File: src/rtl/xor3_arb_pkg.sv
// xor3_arb_pkg: FSM state encoding, round-robin winner pick and ID width helper
package xor3_arb_pkg;
   localparam logic [1:0] IDLE = 2'd0;
   localparam logic [1:0] BUSY = 2'd1;
   localparam logic [1:0] DONE = 2'd2;
   function automatic int idw_calc(input int n);
      return (n <= 2) ? 1 : $clog2(n);
   endfunction
   function automatic logic [2:0] rr_pick(input logic [7:0] req, input logic [2:0] rr, input int nreq);
      logic [2:0] w;
      logic hit;
      int k;
      w = 3'd0;
      hit = 1'b0;
      for (int i = 0; i < 8; i++) begin
         k = (int'(rr) + i) % nreq;
         if (i < nreq && !hit && req[3'(k)]) begin
            w = 3'(k);
            hit = 1'b1;
         end
      end
      return w;
   endfunction
endpackage

File: src/rtl/xor3_parity_arbiter_xor3.sv
// xor3: three-input XOR shared parity step
module xor3 (
   output logic out,
   input  logic in1,
   input  logic in2,
   input  logic in3
);
   assign out = in1 ^ in2 ^ in3;
endmodule

File: src/rtl/xor3_parity_arbiter.sv
// xor3_parity_arbiter: round-robin sharing of one xor3 parity unit; define XOR3_ARB_ODD_PARITY_EN for odd parity
module xor3_parity_arbiter
   import xor3_arb_pkg::*;
#(
   parameter int NREQ  = 4,
   parameter int WIDTH = 8,
   parameter int IDW   = 3
) (
   input  logic                  clk,
   input  logic                  reset,
   input  logic [NREQ-1:0]       req,
   input  logic [NREQ*WIDTH-1:0] data,
   output logic [NREQ-1:0]       grant,
   output logic                  busy,
   output logic                  valid,
   output logic                  parity,
   output logic [IDW-1:0]        id
);
   localparam int CW = $clog2(WIDTH) + 1;
   logic [1:0] state;
   logic [2:0] rr, win;
   logic [WIDTH-1:0] sh;
   logic [CW-1:0] cnt;
   logic acc, acc_nxt;
   xor3 u_xor3 (.out(acc_nxt), .in1(acc), .in2(sh[0]), .in3(sh[1]));
   always_comb win = rr_pick(8'(req), rr, NREQ);
   assign busy  = state != IDLE;
   assign valid = state == DONE;
`ifdef XOR3_ARB_ODD_PARITY_EN
   assign parity = valid & ~acc;
`else
   assign parity = valid & acc;
`endif
   always_ff @(posedge clk) begin
      if (reset) begin
         state <= IDLE;
         grant <= '0;
         id    <= '0;
         rr    <= '0;
         acc   <= 1'b0;
         cnt   <= '0;
         sh    <= '0;
      end else if (state == IDLE) begin
         if (|req) begin
            grant <= NREQ'(1) << win;
            sh    <= data[int'(win)*WIDTH +: WIDTH];
            acc   <= 1'b0;
            cnt   <= '0;
            id    <= IDW'(win);
            rr    <= (int'(win) == NREQ - 1) ? 3'd0 : win + 3'd1;
            state <= BUSY;
         end
      end else if (state == BUSY) begin
         acc   <= acc_nxt;
         sh    <= sh >> 2;
         cnt   <= cnt + CW'(1);
         state <= (cnt == CW'(WIDTH/2 - 1)) ? DONE : BUSY;
      end else begin
         grant <= '0;
         state <= IDLE;
      end
   end
endmodule
File: config.mk
export PLATFORM = ihp-sg13g2
export DESIGN_NAME = xor3_parity_arbiter
export DESIGN_NICKNAME = d
export VERILOG_FILES = /design/src/rtl/xor3_arb_pkg.sv /design/src/rtl/xor3_parity_arbiter_xor3.sv /design/src/rtl/xor3_parity_arbiter.sv
export SDC_FILE = /design/constraint.sdc
export NUM_CORES = 1
export LEC_CHECK = 0
export BUFFER_PORTS_ARGS = -buffer_cell sg13g2_buf_2
export CAP_MARGIN = 0
export CORE_ASPECT_RATIO = 0.8
export CORE_UTILIZATION = 52
export CTS_CLUSTER_DIAMETER = 100
export DETAILED_ROUTE_END_ITERATION = 8
export PLACE_DENSITY = 0.88
export SETUP_SLACK_MARGIN = 0.02
export SYNTH_ARGS = -nofsm -noshare
export SYNTH_HDL_FRONTEND = slang
export SYNTH_SLANG_ARGS = --single-unit
File: constraint.sdc
create_clock -name clk -period 1.4 [get_ports clk]
set_input_delay 0.35 -clock clk [delete_from_list [all_inputs] [get_ports clk]]
set_output_delay 0.35 -clock clk [all_outputs]
set_load 0.01 [all_outputs]
Word level (Yosys, flattened, before mapping)
Cells that the tools add are included.
{"block": "classes", "addsub": 5, "magnitude_cmp": 4, "eq_ne": 6, "shift": 2, "mux": 35, "bitwise_logic": 6, "reduce_logical": 16}
{"operator": "32-bit by 7-bit indexed part select with 8-bit output", "count": 1}
{"operator": "4-bit 2-to-1 mux", "count": 6}
{"operator": "8-bit 2-to-1 mux", "count": 3}
{"operator": "3-bit by 5-bit < comparator with 1-bit output (second input constant)", "count": 3}
{"operator": "1-bit 2-to-1 mux", "count": 13}
{"operator": "2-bit 2-to-1 mux", "count": 6}
{"operator": "1-bit binary-select mux with 3-bit select", "count": 3}
{"operator": "3-bit 2-to-1 mux", "count": 3}
{"operator": "2-bit AND reduction", "count": 3}
{"operator": "2-bit OR reduction", "count": 3}
{"operator": "2-bit by 1-bit adder with 2-bit output (second input constant)", "count": 2}
{"operator": "2-bit adder (second input constant)", "count": 2}
{"operator": "4-bit by 1-bit adder with 4-bit output (second input constant)", "count": 1}
{"operator": "4-bit by 2-bit equality test with 1-bit output (second input constant)", "count": 1}
{"operator": "2-bit by 4-bit < comparator with 1-bit output (second input constant)", "count": 1}
{"operator": "2-bit nonzero test", "count": 2}
{"operator": "4-bit OR reduction", "count": 1}
{"operator": "1-bit by 3-bit << shifter with 4-bit output (first input constant)", "count": 1}
{"operator": "1-bit bitwise AND (first input constant)", "count": 3}
{"operator": "3-bit equality test (second input constant)", "count": 1}
{"operator": "1-bit logical AND", "count": 3}
{"operator": "1-bit logical NOT", "count": 3}
{"operator": "1-bit binary-select mux with 2-bit select", "count": 1}
{"operator": "2-bit by 1-bit equality test with 1-bit output (second input constant)", "count": 1}
{"operator": "6 further kinds", "count": 7}
{"block": "word_totals", "regBits": 24, "input_bits": 38, "out_inout_bits": 10, "elab_cells": 81}

Depth between registers and ports, before layout
Gate-level depths: netlist of run 1.
{"block": "logic_depth", "ltp_word": 17, "depth_mapped": 8, "ltp_nobuf": 6}

Cells and area by module
Synthesis of run 1 repeated with hierarchy kept, for this count alone.
{"block": "unflattened", "hier_cells": 185, "hier_area_um2": 2728.7}
{"module": "xor3_parity_arbiter", "instances": 1, "cells_each": 183, "area_each_um2": 2699.7}
{"module": "xor3", "instances": 1, "cells_each": 2, "area_each_um2": 29.0}

Worst setup path before layout of run 1
Ideal clock, no wire load.
{"block": "synth_path", "path_type": "input-to-reg", "from": "input req[0]", "to": "register sh[4]", "arrival_time_ps": 1158, "path_slack_ps": 119, "stages": 6, "n_path_buf": 1, "cell_sequence": "mux2_1 > a221oi_1 > buf_8 > mux2_1 > a21oi_1 > o21ai_1"}
{"block": "synth_via", "elab_chain_len": 15}
{"item": "start, declared", "line_no": "xor3_parity_arbiter.sv:11", "rtl": "input logic [NREQ-1:0] req,"}
{"item": "1-bit binary-select mux with 2-bit select", "line_no": "xor3_arb_pkg.sv:17", "rtl": "if (i < nreq && !hit && req[3'(k)]) begin"}
{"item": "1-bit 2-to-1 mux (implied by the code)", "line_no": "xor3_arb_pkg.sv:17"}
{"item": "1-bit 2-to-1 mux", "line_no": "xor3_arb_pkg.sv:17"}
{"item": "1-bit logical NOT", "line_no": "xor3_arb_pkg.sv:17"}
{"item": "1-bit logical AND", "line_no": "xor3_arb_pkg.sv:17"}
{"item": "1-bit 2-to-1 mux", "line_no": "xor3_arb_pkg.sv:17"}
{"item": "1-bit logical NOT", "line_no": "xor3_arb_pkg.sv:17"}
{"item": "1-bit logical AND", "line_no": "xor3_arb_pkg.sv:17"}
{"item": "1-bit 2-to-1 mux", "line_no": "xor3_arb_pkg.sv:17"}
{"item": "1-bit logical NOT", "line_no": "xor3_arb_pkg.sv:17"}
{"item": "1-bit logical AND", "line_no": "xor3_arb_pkg.sv:17"}
{"item": "3-bit 2-to-1 mux", "line_no": "xor3_arb_pkg.sv:17"}
{"item": "32-bit by 7-bit indexed part select with 8-bit output", "line_no": "xor3_parity_arbiter.sv:46", "rtl": "sh <= data[int'(win)*WIDTH +: WIDTH];"}
{"item": "8-bit 2-to-1 mux", "line_no": "xor3_parity_arbiter.sv:44", "rtl": "if (|req) begin"}
{"item": "8-bit 2-to-1 mux", "line_no": "xor3_parity_arbiter.sv:43", "rtl": "end else if (state == IDLE) begin"}
{"item": "end signal, assigned", "line_no": "xor3_parity_arbiter.sv:46"}
{"item": "end signal, assigned", "line_no": "xor3_parity_arbiter.sv:55", "rtl": "sh <= sh >> 2;"}
{"item": "end, declared", "line_no": "xor3_parity_arbiter.sv:22", "rtl": "logic [WIDTH-1:0] sh;"}
Several ways; a longest one is shown, not always the timed one. The select of a mux whose other input is x is not followed.
A chain may end at the register's enable or synchronous reset.

Final worst setup path of run 1
{"block": "layout_path", "from": "register rr[1]", "to": "register sh[5]"}
{"block": "layout_via", "elab_chain_len": 17}
{"item": "start, declared", "line_no": "xor3_parity_arbiter.sv:21", "rtl": "logic [2:0] rr, win;"}
{"item": "start signal, assigned", "line_no": "xor3_parity_arbiter.sv:50", "rtl": "rr <= (int'(win) == NREQ - 1) ? 3'd0 : win + 3'd1;"}
{"item": "2-bit by 1-bit adder with 2-bit output", "line_no": "xor3_arb_pkg.sv:16", "rtl": "k = (int'(rr) + i) % nreq;"}
{"item": "2-bit OR reduction (no line)"}
{"item": "1-bit bitwise AND (no line)"}
{"item": "1-bit binary-select mux with 3-bit select", "line_no": "xor3_arb_pkg.sv:17"}
{"item": "1-bit 2-to-1 mux (implied by the code) (2 in series)", "line_no": "xor3_arb_pkg.sv:17"}
{"item": "1-bit logical AND", "line_no": "xor3_arb_pkg.sv:17"}
{"item": "1-bit 2-to-1 mux", "line_no": "xor3_arb_pkg.sv:17"}
{"item": "1-bit logical NOT", "line_no": "xor3_arb_pkg.sv:17"}
{"item": "1-bit logical AND", "line_no": "xor3_arb_pkg.sv:17"}
{"item": "1-bit 2-to-1 mux", "line_no": "xor3_arb_pkg.sv:17"}
{"item": "1-bit logical NOT", "line_no": "xor3_arb_pkg.sv:17"}
{"item": "1-bit logical AND", "line_no": "xor3_arb_pkg.sv:17"}
{"item": "3-bit 2-to-1 mux *", "line_no": "xor3_arb_pkg.sv:17"}
{"item": "32-bit by 7-bit indexed part select with 8-bit output *", "line_no": "xor3_parity_arbiter.sv:46"}
{"item": "8-bit 2-to-1 mux *", "line_no": "xor3_parity_arbiter.sv:44"}
{"item": "8-bit 2-to-1 mux *", "line_no": "xor3_parity_arbiter.sv:43"}
Every way passes the cells marked *; elsewhere a longest branch is shown, timed or not. The select of a mux whose other input is x is not followed.

==> results.sh, run 1 <==
export IMPL_status="complete, no violations"
export IMPL_drt_iter0_markers=90
export IMPL_antenna_found_initial=0
export IMPL_setup_viol=0
export IMPL_skew_ns=0.00534
export IMPL_synth_area_leaders="dfrbpq_1 44%, mux2_1 7.1%, o21ai_1 7.1%"
export IMPL_die_h_um=97.6
export IMPL_cts_clk_slew_worst_paths_ns=0.05
export IMPL_crit_fanout=6
export IMPL_rows=16
export IMPL_critPathCaptureType="flop"
export IMPL_required_ns=1.46
export IMPL_p_leak_nw=107
export IMPL_hpwlAfterDp_um=4640
export IMPL_cts_sinks=23
export IMPL_critPathLaunchType="flop"
export IMPL_grt_overflow=0
export IMPL_drt_total_wl_um=5450
export IMPL_io_buffers=46
export IMPL_nets=283
export IMPL_grt_max_degree=9
export IMPL_slew_headroom_pct=88.1
export IMPL_yosysWarnings=1
export IMPL_grt_pass1_wl_um=8630
export IMPL_finalCriticalPeriod_ns=1.27
export IMPL_syn_to_final_growth_pct=26.4
export IMPL_slew_viol_final=0
export IMPL_tapCellCount=0
export IMPL_criticalPathCategory="flop to flop"
export IMPL_finalCritPeriodShare_pct=90.7
export IMPL_tns_ns=0
export IMPL_cts_root_buffer="buf_4"
export IMPL_max_freq_mhz=787
export IMPL_drive_above_1_share_pct=23.4
export IMPL_cts_buffer_depth=2
export IMPL_grt_pass1_vias=1358
export IMPL_wl_per_cell_um=22.3
export IMPL_drv_fanout=0
export IMPL_design_die_area_mm2=0.0111
export IMPL_fin_cells=244
export IMPL_antenna_cells=0
export IMPL_syn_area_mm2=0.00255
export IMPL_rsz0062_at_grt="false"
export IMPL_syn_inst=163
export IMPL_cts_tree="built"
export IMPL_clk_latency_ns=0.19
export IMPL_setup_ws_ns=0.130
export IMPL_die_x_um=113
export IMPL_gp_congestion=0.544
export IMPL_drc=0
export IMPL_ctsHoldBuffers=0
export IMPL_synth_seq_area_share_pct=44.2
export IMPL_post_cts_resized=0
export IMPL_avgSynthCellArea_um2=15.6
export IMPL_hold_class="flop to flop"
export IMPL_track_usage_pct=7.19
export IMPL_core_area_mm2=0.00470
export IMPL_synth_top_area_share_pct=44.2
export IMPL_placed_cells=238
export IMPL_tightestPinTransition_ns=0.299
export IMPL_htree_levels=2
export IMPL_vias=1348
export IMPL_yosysTopAreaCell="dfrbpq_1"
export IMPL_io_pins=48
export IMPL_peakVddDrop_v=0.00265
export IMPL_powerDensity_mw_per_mm2=461
export IMPL_drtPass1Iterations=4
export IMPL_synth_distinct_cells=27
export IMPL_post_place_ws_ns=-0.0147
export IMPL_holdWs_ns=0.290
export IMPL_ys_ff_latch=23
export IMPL_cap_violations=0
export IMPL_hold_viol=0
export IMPL_cts_buffers=5
export IMPL_drtAntennaViolNets=0
export IMPL_critPathArrivalTime_ns=1.33
export IMPL_start_util_pct=54.2
export IMPL_via_per_inst=5.52
export IMPL_cts_setup_buffers=0
==> cell type report <==
type	instances	area, µm²
Clock buffer	5	72.6
Clock inverter	1	5.44
Fill cell	254	1480
Inverter	15	81.6
Multi-Input combinational cell	117	1240
Sequential cell	23	1130
Tie cell	24	174
Timing Repair Buffer	59	517
==> synth_stat cells <==
master	count
dfrbpq_1	23
o21ai_1	20
a21oi_1	17
inv_1	15
nand2_1	15
mux2_1	10
nor2_1	10
nor3_1	10
a22oi_1	5
xor2_1	5
nand2b_1	4
nor2b_1	4
buf_1	3
nand3_1	3
or2_1	3
a221oi_1	2
and2_1	2
buf_8	2
mux4_1	2
a21o_1	1
a21oi_2	1
buf_4	1
nand2b_2	1
nand4_1	1
nor4_2	1
tiehi	1
tielo	1
==> worst max-delay path, cell delays in order (launching register included) <==
cell	delay [ns]
dfrbpq_1	0.22
buf_1	0.13
a21oi_1	0.09
o21ai_1	0.08
a21oi_2	0.08
buf_2	0.14
buf_1	0.17
a21oi_1	0.12
o21ai_1	0.10
==> state kept, by name, summed over array words and instances (netlist names) <==
register	count
state	2
cnt	4
acc	1
grant	4
sh	8
id	2
rr	2
==> logic make-up after synthesis <==
group           count (synthesis)  share of synthesized area (%)
simple gates                   54                           18.2
compound gates                 46                           17.5
flops                          23                           44.2
buf+inv                        21                           6.48
mux                            12                           10.1
xor+xnor                        5                           2.85
other cells                     2                          0.570
==> per-stage QoR <==
| stage | instance area [µm²] | power, mW | util, % |
|---|---|---|---|
| after detailed placement | 3140 | 1.22 | 66.8 |
| after CTS | 3220 | 1.49 | 68.4 |
| after floorplan | 2710 | 1.14 | - |
| final | 3220 | 1.48 | 68.4 |
| after global placement | 3140 | 1.21 | 66.8 |
| after global routing | 3220 | 1.55 | 68.4 |
==> placed cells by master (no fill, tap or decap) <==
cell type  netlist  layout
buf_1            3      10
nand2b_2         1       1
xor2_1           5       5
or2_1            3       3
buf_4            1       5
a21oi_1         17      17
nor2b_1          4       4
o21ai_1         20      20
nand2_1         15      15
a221oi_1         2       2
nor3_1          10      10
dfrbpq_1        23      23
mux4_1           2       2
and2_1           2       2
nor4_2           1       1
a21oi_2          1       1
inv_1           15      16
nand2b_1         4       4
mux2_1          10      10
a21o_1           1       1
tiehi            1      23
buf_2            0      49
nand4_1          1       1
nand3_1          3       3
nor2_1          10      10
a22oi_1          5       5
tielo            1       1
==> metal layers <==
layer | global-route usage (%) | vias to the layer above | wire length (µm)
Metal2 | 19.2 | 579 | 3050
Metal5 | 0 | - | 17
Metal1 | - | 719 | -
Metal3 | 10.6 | 48 | 2200
Metal4 | 0 | 2 | 181
==> power by group <==
group | internal, mW | total (mW) | switching, mW
Clock | 0.134 | 0.273 | 0.140
Sequential | 0.942 | 0.960 | 0.0182
Combinational | 0.125 | 0.251 | 0.126
==> path summary, 6_finish.rpt <==
path / startpoint / end / slack (ns) / cells past startpoint
max reg2reg: rr[1] / sh[5] / 0.13 / 8
min reg2reg: grant[2] / grant[2] / 0.29 / 2
min: grant[2] / grant[2] / 0.29 / 2
max: rr[1] / sh[5] / 0.13 / 8
Note: power is estimated with default switching activity, not from simulation.
==> run 2, diff against run 1 <==
--- a/config.mk
+++ b/config.mk
@@ -5,6 +5,7 @@
 export SDC_FILE = /design/constraint.sdc
 export NUM_CORES = 1
 export LEC_CHECK = 0
+export ABC_CLOCK_PERIOD_IN_PS = 1400
 export BUFFER_PORTS_ARGS = -buffer_cell sg13g2_buf_2
 export CAP_MARGIN = 0
 export CORE_ASPECT_RATIO = 0.8
@@ -12,6 +13,7 @@
 export CTS_CLUSTER_DIAMETER = 100
 export DETAILED_ROUTE_END_ITERATION = 8
 export PLACE_DENSITY = 0.88
+export RECOVER_POWER = 25
 export SETUP_SLACK_MARGIN = 0.02
 export SYNTH_ARGS = -nofsm -noshare
 export SYNTH_HDL_FRONTEND = slang
==> run 2 against run 1 <==
  * Flip-flop and latch count did not move
  * Sequential share of layout area rose by 0.14 points
  * Utilization fell by 0.27 points
  * Combinational power barely moved
  * Maximum frequency rose by 1.1%
  * Worst setup slack improved by 0.014 ns
  * Critical path depth did not move
  * Via count barely moved
  * Sequential power barely moved
  * Critical path type unchanged
==> results.sh, run 2 (synthesis results as in run 1) <==
export IMPL_status="complete, no violations"
export IMPL_grt_overflow=0
export IMPL_power_switching_uw=283
export IMPL_final_cell_mix="42 x buf_2, 23 x dfrbpq_1, 23 x tiehi, 20 x o21ai_1"
export IMPL_cts_sinks=23
export IMPL_finalCriticalPeriod_ns=1.26
export IMPL_die_h_um=97.6
export IMPL_syn_to_final_growth_pct=25.9
export IMPL_required_ns=1.46
export IMPL_cts_clk_slew_worst_paths_ns=0.05
export IMPL_setup_ws_ns=0.144
export IMPL_hold_class="flop to flop"
export IMPL_wl_metal4_um=167
export IMPL_cts_buffer_depth=2
export IMPL_grt_pass1_wl_um=8630
export IMPL_hold_viol=0
export IMPL_max_freq_mhz=796
export IMPL_crit_slowest_cell="dfrbpq_1"
export IMPL_rows=16
export IMPL_crit_start="rr[1]"
export IMPL_finalCritPeriodShare_pct=89.7
export IMPL_wl_metal3_um=2190
export IMPL_drc=0
export IMPL_drtAntennaViolNets=0
export IMPL_skew_ns=0.00542
export IMPL_cts_setup_buffers=0
export IMPL_post_cts_resized=0
export IMPL_reg_top3="sh (8), cnt (4), grant (4)"
export IMPL_design_die_area_mm2=0.0111
export IMPL_slew_viol_final=0
export IMPL_r2r_setup_slack_ns=0.14
export IMPL_path_buf_inv=3
export IMPL_placed_cells=238
export IMPL_critPathCaptureType="flop"
export IMPL_start_util_pct=54.2
export IMPL_vias=1349
export IMPL_tightestPinTransition_ns=0.299
export IMPL_reg2reg_from="rr[1]"
export IMPL_nets=283
export IMPL_io_pins=48
export IMPL_htree_levels=2
export IMPL_power_mw=1.48
export IMPL_hpwlAfterDp_um=4640
export IMPL_grt_max_degree=9
export IMPL_slew_headroom_pct=88.1
export IMPL_grt_pass1_vias=1358
export IMPL_cap_violations=0
export IMPL_fin_cells=244
export IMPL_max_stage_delay_ns=0.22
export IMPL_largest_reg_flops=8
export IMPL_drv_fanout=0
export IMPL_switching_share_pct=19.1
export IMPL_dpl_cell_area_mm2=0.00314
export IMPL_tapCellCount=0
export IMPL_topRoutingLayerUsed="Metal5"
export IMPL_final_area_mm2=0.00321
export IMPL_rsz0062_at_grt="false"
export IMPL_cts_tree="built"
export IMPL_fillers=258
export IMPL_gp_congestion=0.544
export IMPL_cts_root_buffer="buf_4"
export IMPL_core_area_mm2=0.00470
export IMPL_antenna_cells=0
export IMPL_io_buffers=46
export IMPL_drt_iter0_markers=93
export IMPL_crit_fanout=6
export IMPL_largest_register="sh"
export IMPL_p_comb_share_pct=16.8
export IMPL_wl_metal2_um=3040
export IMPL_power_frac_seq_pct=64.8
export IMPL_fin_util_pct=68.2
export IMPL_criticalPathCategory="flop to flop"
export IMPL_peakVddDrop_v=0.00265
export IMPL_die_x_um=113
export IMPL_crit_family="compound AO/OA/AOI/OAI gates"
export IMPL_drive_above_1_share_pct=20.5
export IMPL_intPower_mw=1.20
export IMPL_timing_rr_end="sh[5]"
export IMPL_track_usage_pct=7.19
export IMPL_final_common_cell="buf_2"
export IMPL_worstHoldStart="grant[2]"
export IMPL_powerDensity_mw_per_mm2=462
export IMPL_cts_buffers=5
export IMPL_power_frac_clock_pct=18.5
export IMPL_drt_total_wl_um=5420
export IMPL_via_per_inst=5.53
export IMPL_critPathArrivalTime_ns=1.32
export IMPL_antenna_found_initial=0
export IMPL_clk_latency_ns=0.19
export IMPL_whs_endpoint="grant[2]"
export IMPL_crit_path_cell_trace="buf_1 > a21oi_1 > o21ai_1 > a21oi_2 > buf_2 > buf_1 > a21oi_1 > o21ai_1"
export IMPL_critPathLaunchType="flop"
export IMPL_wl_per_cell_um=22.2
export IMPL_post_place_ws_ns=-0.0147
export IMPL_whs_path_depth=2
export IMPL_r2r_cells=8
export IMPL_drtPass1Iterations=4
export IMPL_setup_viol=0
export IMPL_p_leak_nw=107
export IMPL_ctsHoldBuffers=0
[run 2: changes by cell type in the layout (fill, tap and decap cells not counted)]
cell,previous run,this run
buf_1,10,17
buf_2,49,42
[run 2: power groups by stage]
| stage | Sequential (mW) | Clock [mW] | Combinational (mW) |
|---|---|---|---|
| after floorplan | 0.968 | 0 | 0.170 |
| after detailed placement | 0.971 | 0 | 0.249 |
| after global placement | 0.970 | 0 | 0.241 |
| after CTS | 0.960 | 0.281 | 0.250 |
| final | 0.960 | 0.273 | 0.248 |
| after global routing | 0.962 | 0.311 | 0.275 |
[run 2: worst register-to-register path, delay by kind of cell (launching register included)]
family                 cells  stage delay [ns]
AOI/OAI and AO/OA          5             0.45
DFF                        1             0.22
buffers and inverters      3             0.44
[run 2: cell type report]
type | count | area (µm²) | area share (%)
Clock inverter | 1 | 5.44 | 0.170
Inverter | 15 | 81.6 | 2.55
Multi-Input combinational cell | 117 | 1240 | 38.7
Sequential cell | 23 | 1130 | 35.1
Clock buffer | 5 | 72.6 | 2.26
Tie cell | 24 | 174 | 5.43
Timing Repair Buffer | 59 | 504 | 15.7
[run 2: worst max path at each step]
stage / endpoint / depth (start not counted) / slack (ns)
after global routing: sh[2] / 7 / 0.04
after floorplan: sh[4] / 6 / 0.12
after CTS: sh[1] / 6 / 0.15
after detailed placement: sh[1] / 7 / -0.01
after global placement: sh[5] / 7 / 0.02
final: sh[5] / 8 / 0.14
[run 2: through the flow]
step	hold slack [ns]	setup TNS, ns
2_1_floorplan	0.262	0
3_3_place_gp	0.273	0
3_5_place_dp	0.281	-0.0251
4_1_cts	0.294	0
5_1_grt	0.313	0
6_report	0.286	0
[run 2: per-layer routing]
layer / up-vias / track usage [%]
Metal4: 2 / 0
Metal3: 46 / 10.6
Metal5: - / 0
Metal1: 719 / -
Metal2: 582 / 19.2
==> run 3, diff against run 2 <==
--- a/config.mk
+++ b/config.mk
@@ -12,6 +12,7 @@
 export CORE_UTILIZATION = 52
 export CTS_CLUSTER_DIAMETER = 100
 export DETAILED_ROUTE_END_ITERATION = 8
+export MAX_ROUTING_LAYER = Metal4
 export PLACE_DENSITY = 0.88
 export RECOVER_POWER = 25
 export SETUP_SLACK_MARGIN = 0.02
==> run 3 against run 2 <==
  * Clock power hardly changed
  * Cell count stayed put
  * Worst setup slack worse by 0.0086 ns
  * Largest cell class unchanged
  * Critical endpoint unchanged
  * Utilization stayed put
  * Count of clock-buffer cells in the layout stayed put
  * Maximum frequency is 0.68% lower
  * Clock skew is 0.00085 ns lower
  * First-iteration DRC count is 13% higher
  * Critical path type unchanged
  * Combinational power hardly changed
==> results.sh, run 3 (synthesis results as in run 1) <==
export IMPL_worstHoldStart="grant[2]"
export IMPL_io_buffers=46
export IMPL_cts_tree="built"
export IMPL_wl_per_cell_um=22.4
export IMPL_multi_input_comb_area_mm2=0.00124
export IMPL_cts_root_buffer="buf_4"
export IMPL_crit_top_cell="mux2_1"
export IMPL_reg_top3="sh (8), cnt (4), grant (4)"
export IMPL_placed_cells=238
export IMPL_r2r_cells=6
export IMPL_finalCritPeriodShare_pct=90.3
export IMPL_r2r_setup_slack_ns=0.14
export IMPL_use_metal4_pct=0
export IMPL_syn_to_final_growth_pct=25.9
export IMPL_fillers=258
export IMPL_holdWs_ns=0.286
export IMPL_p_leak_nw=107
export IMPL_criticalPathCategory="flop to flop"
export IMPL_drt_total_wl_um=5460
export IMPL_core_area_mm2=0.00470
export IMPL_regArea_mm2=0.00113
export IMPL_max_stage_delay_ns=0.24
export IMPL_busiest_layer="Metal2"
export IMPL_gp_congestion=0.686
export IMPL_final_common_cell="buf_2"
export IMPL_antenna_found_initial=0
export IMPL_tightestPinTransition_ns=0.309
export IMPL_post_cts_resized=0
export IMPL_setup_viol=0
export IMPL_antenna_cells=0
export IMPL_hpwlAfterDp_um=4640
export IMPL_finalCriticalPeriod_ns=1.26
export IMPL_clk_latency_ns=0.19
export IMPL_wl_metal3_um=2230
export IMPL_crit_path_cell_trace="mux2_1 > a221oi_1 > buf_1 > mux2_1 > a21oi_1 > o21ai_1"
export IMPL_metal2_usage_pct=19.1
export IMPL_track_usage_pct=9.98
export IMPL_wl_metal2_um=3000
export IMPL_tns_ns=0
export IMPL_largest_reg_flops=8
export IMPL_wl_metal4_um=233
export IMPL_grt_pass1_wl_um=8610
export IMPL_timing_rr_end="sh[5]"
export IMPL_cts_buffers=5
export IMPL_cap_violations=0
export IMPL_grt_pass1_vias=1374
export IMPL_max_freq_mhz=791
export IMPL_ctsHoldBuffers=0
export IMPL_start_util_pct=54.2
export IMPL_cts_buffer_depth=2
export IMPL_drtPass1Iterations=4
export IMPL_status="complete, no violations"
export IMPL_rows=16
export IMPL_grt_use_metal3_pct=10.6
export IMPL_slew_headroom_pct=87.7
export IMPL_skew_ns=0.00458
export IMPL_drt_iter0_markers=105
export IMPL_design_die_area_mm2=0.0111
export IMPL_critPathArrivalTime_ns=1.33
export IMPL_final_cell_mix="42 x buf_2, 23 x dfrbpq_1, 23 x tiehi, 20 x o21ai_1"
export IMPL_drive_above_1_share_pct=20.5
export IMPL_setup_ws_ns=0.136
export IMPL_grt_overflow=0
export IMPL_htree_levels=2
export IMPL_hold_viol=0
export IMPL_power_mw=1.48
export IMPL_largest_register="sh"
export IMPL_peakVddDrop_v=0.00264
export IMPL_reg2reg_from="rr[1]"
export IMPL_tapCellCount=0
export IMPL_cts_sinks=23
export IMPL_fin_cells=244
export IMPL_post_place_ws_ns=-0.0147
export IMPL_nets=283
export IMPL_io_pins=48
export IMPL_cts_setup_buffers=0
export IMPL_die_h_um=97.6
export IMPL_critPathLaunchType="flop"
export IMPL_drtAntennaViolNets=0
export IMPL_whs_endpoint="grant[2]"
export IMPL_required_ns=1.47
export IMPL_critPathCaptureType="flop"
export IMPL_dpl_cell_area_mm2=0.00314
export IMPL_crit_fanout=5
export IMPL_vias=1344
export IMPL_cts_clk_slew_worst_paths_ns=0.05
export IMPL_powerDensity_mw_per_mm2=462
export IMPL_via_per_inst=5.51
export IMPL_whs_path_depth=2
export IMPL_crit_slowest_cell="dfrbpq_1"
export IMPL_fin_util_pct=68.2
export IMPL_final_area_mm2=0.00321
export IMPL_die_x_um=113
export IMPL_drc=0
export IMPL_hold_class="flop to flop"
export IMPL_rsz0062_at_grt="false"
export IMPL_drv_fanout=0
export IMPL_grt_max_degree=9
export IMPL_slew_viol_final=0
[run 3: cell counts in the layout (fill, tap and decap cells not counted)]
Identical to the previous run, type by type.
[run 3: worst max path at each step]
| stage | from | cells after the start | end | slack [ns] |
|---|---|---|---|---|
| 5_1_grt | state[0] | 7 | sh[2] | 0.04 |
| 3_5_place_dp | req[0] | 7 | sh[1] | -0.01 |
| 6_report | rr[1] | 6 | sh[5] | 0.14 |
| 4_1_cts | rr[1] | 6 | sh[1] | 0.15 |
| 3_3_place_gp | req[0] | 7 | sh[5] | 0.02 |
| 2_1_floorplan | req[0] | 6 | sh[4] | 0.12 |
[run 3: critical path, delay by kind of cell, from the launching register on]
kind / cells / cell delay (ns)
compound gates: 3 / 0.35
buf+inv: 1 / 0.17
mux: 2 / 0.38
flops: 1 / 0.24
[run 3: where the power goes]
| part | internal (mW) | switching [mW] |
|---|---|---|
| sequential | 0.942 | 0.0181 |
| combinational | 0.123 | 0.126 |
| clock | 0.134 | 0.139 |
[run 3: per-layer routing]
layer / vias up / share of wire (%)
Metal5: - / 0
Metal4: 0 / 4.3
Metal3: 54 / 41
Metal2: 569 / 55
Metal1: 721 / -
[run 3: layout make-up]
type | instances | area share, %
Clock buffer | 5 | 2.26
Inverter | 15 | 2.55
Multi-Input combinational cell | 117 | 38.7
Clock inverter | 1 | 0.170
Timing Repair Buffer | 59 | 15.7
Sequential cell | 23 | 35.1
Tie cell | 24 | 5.43
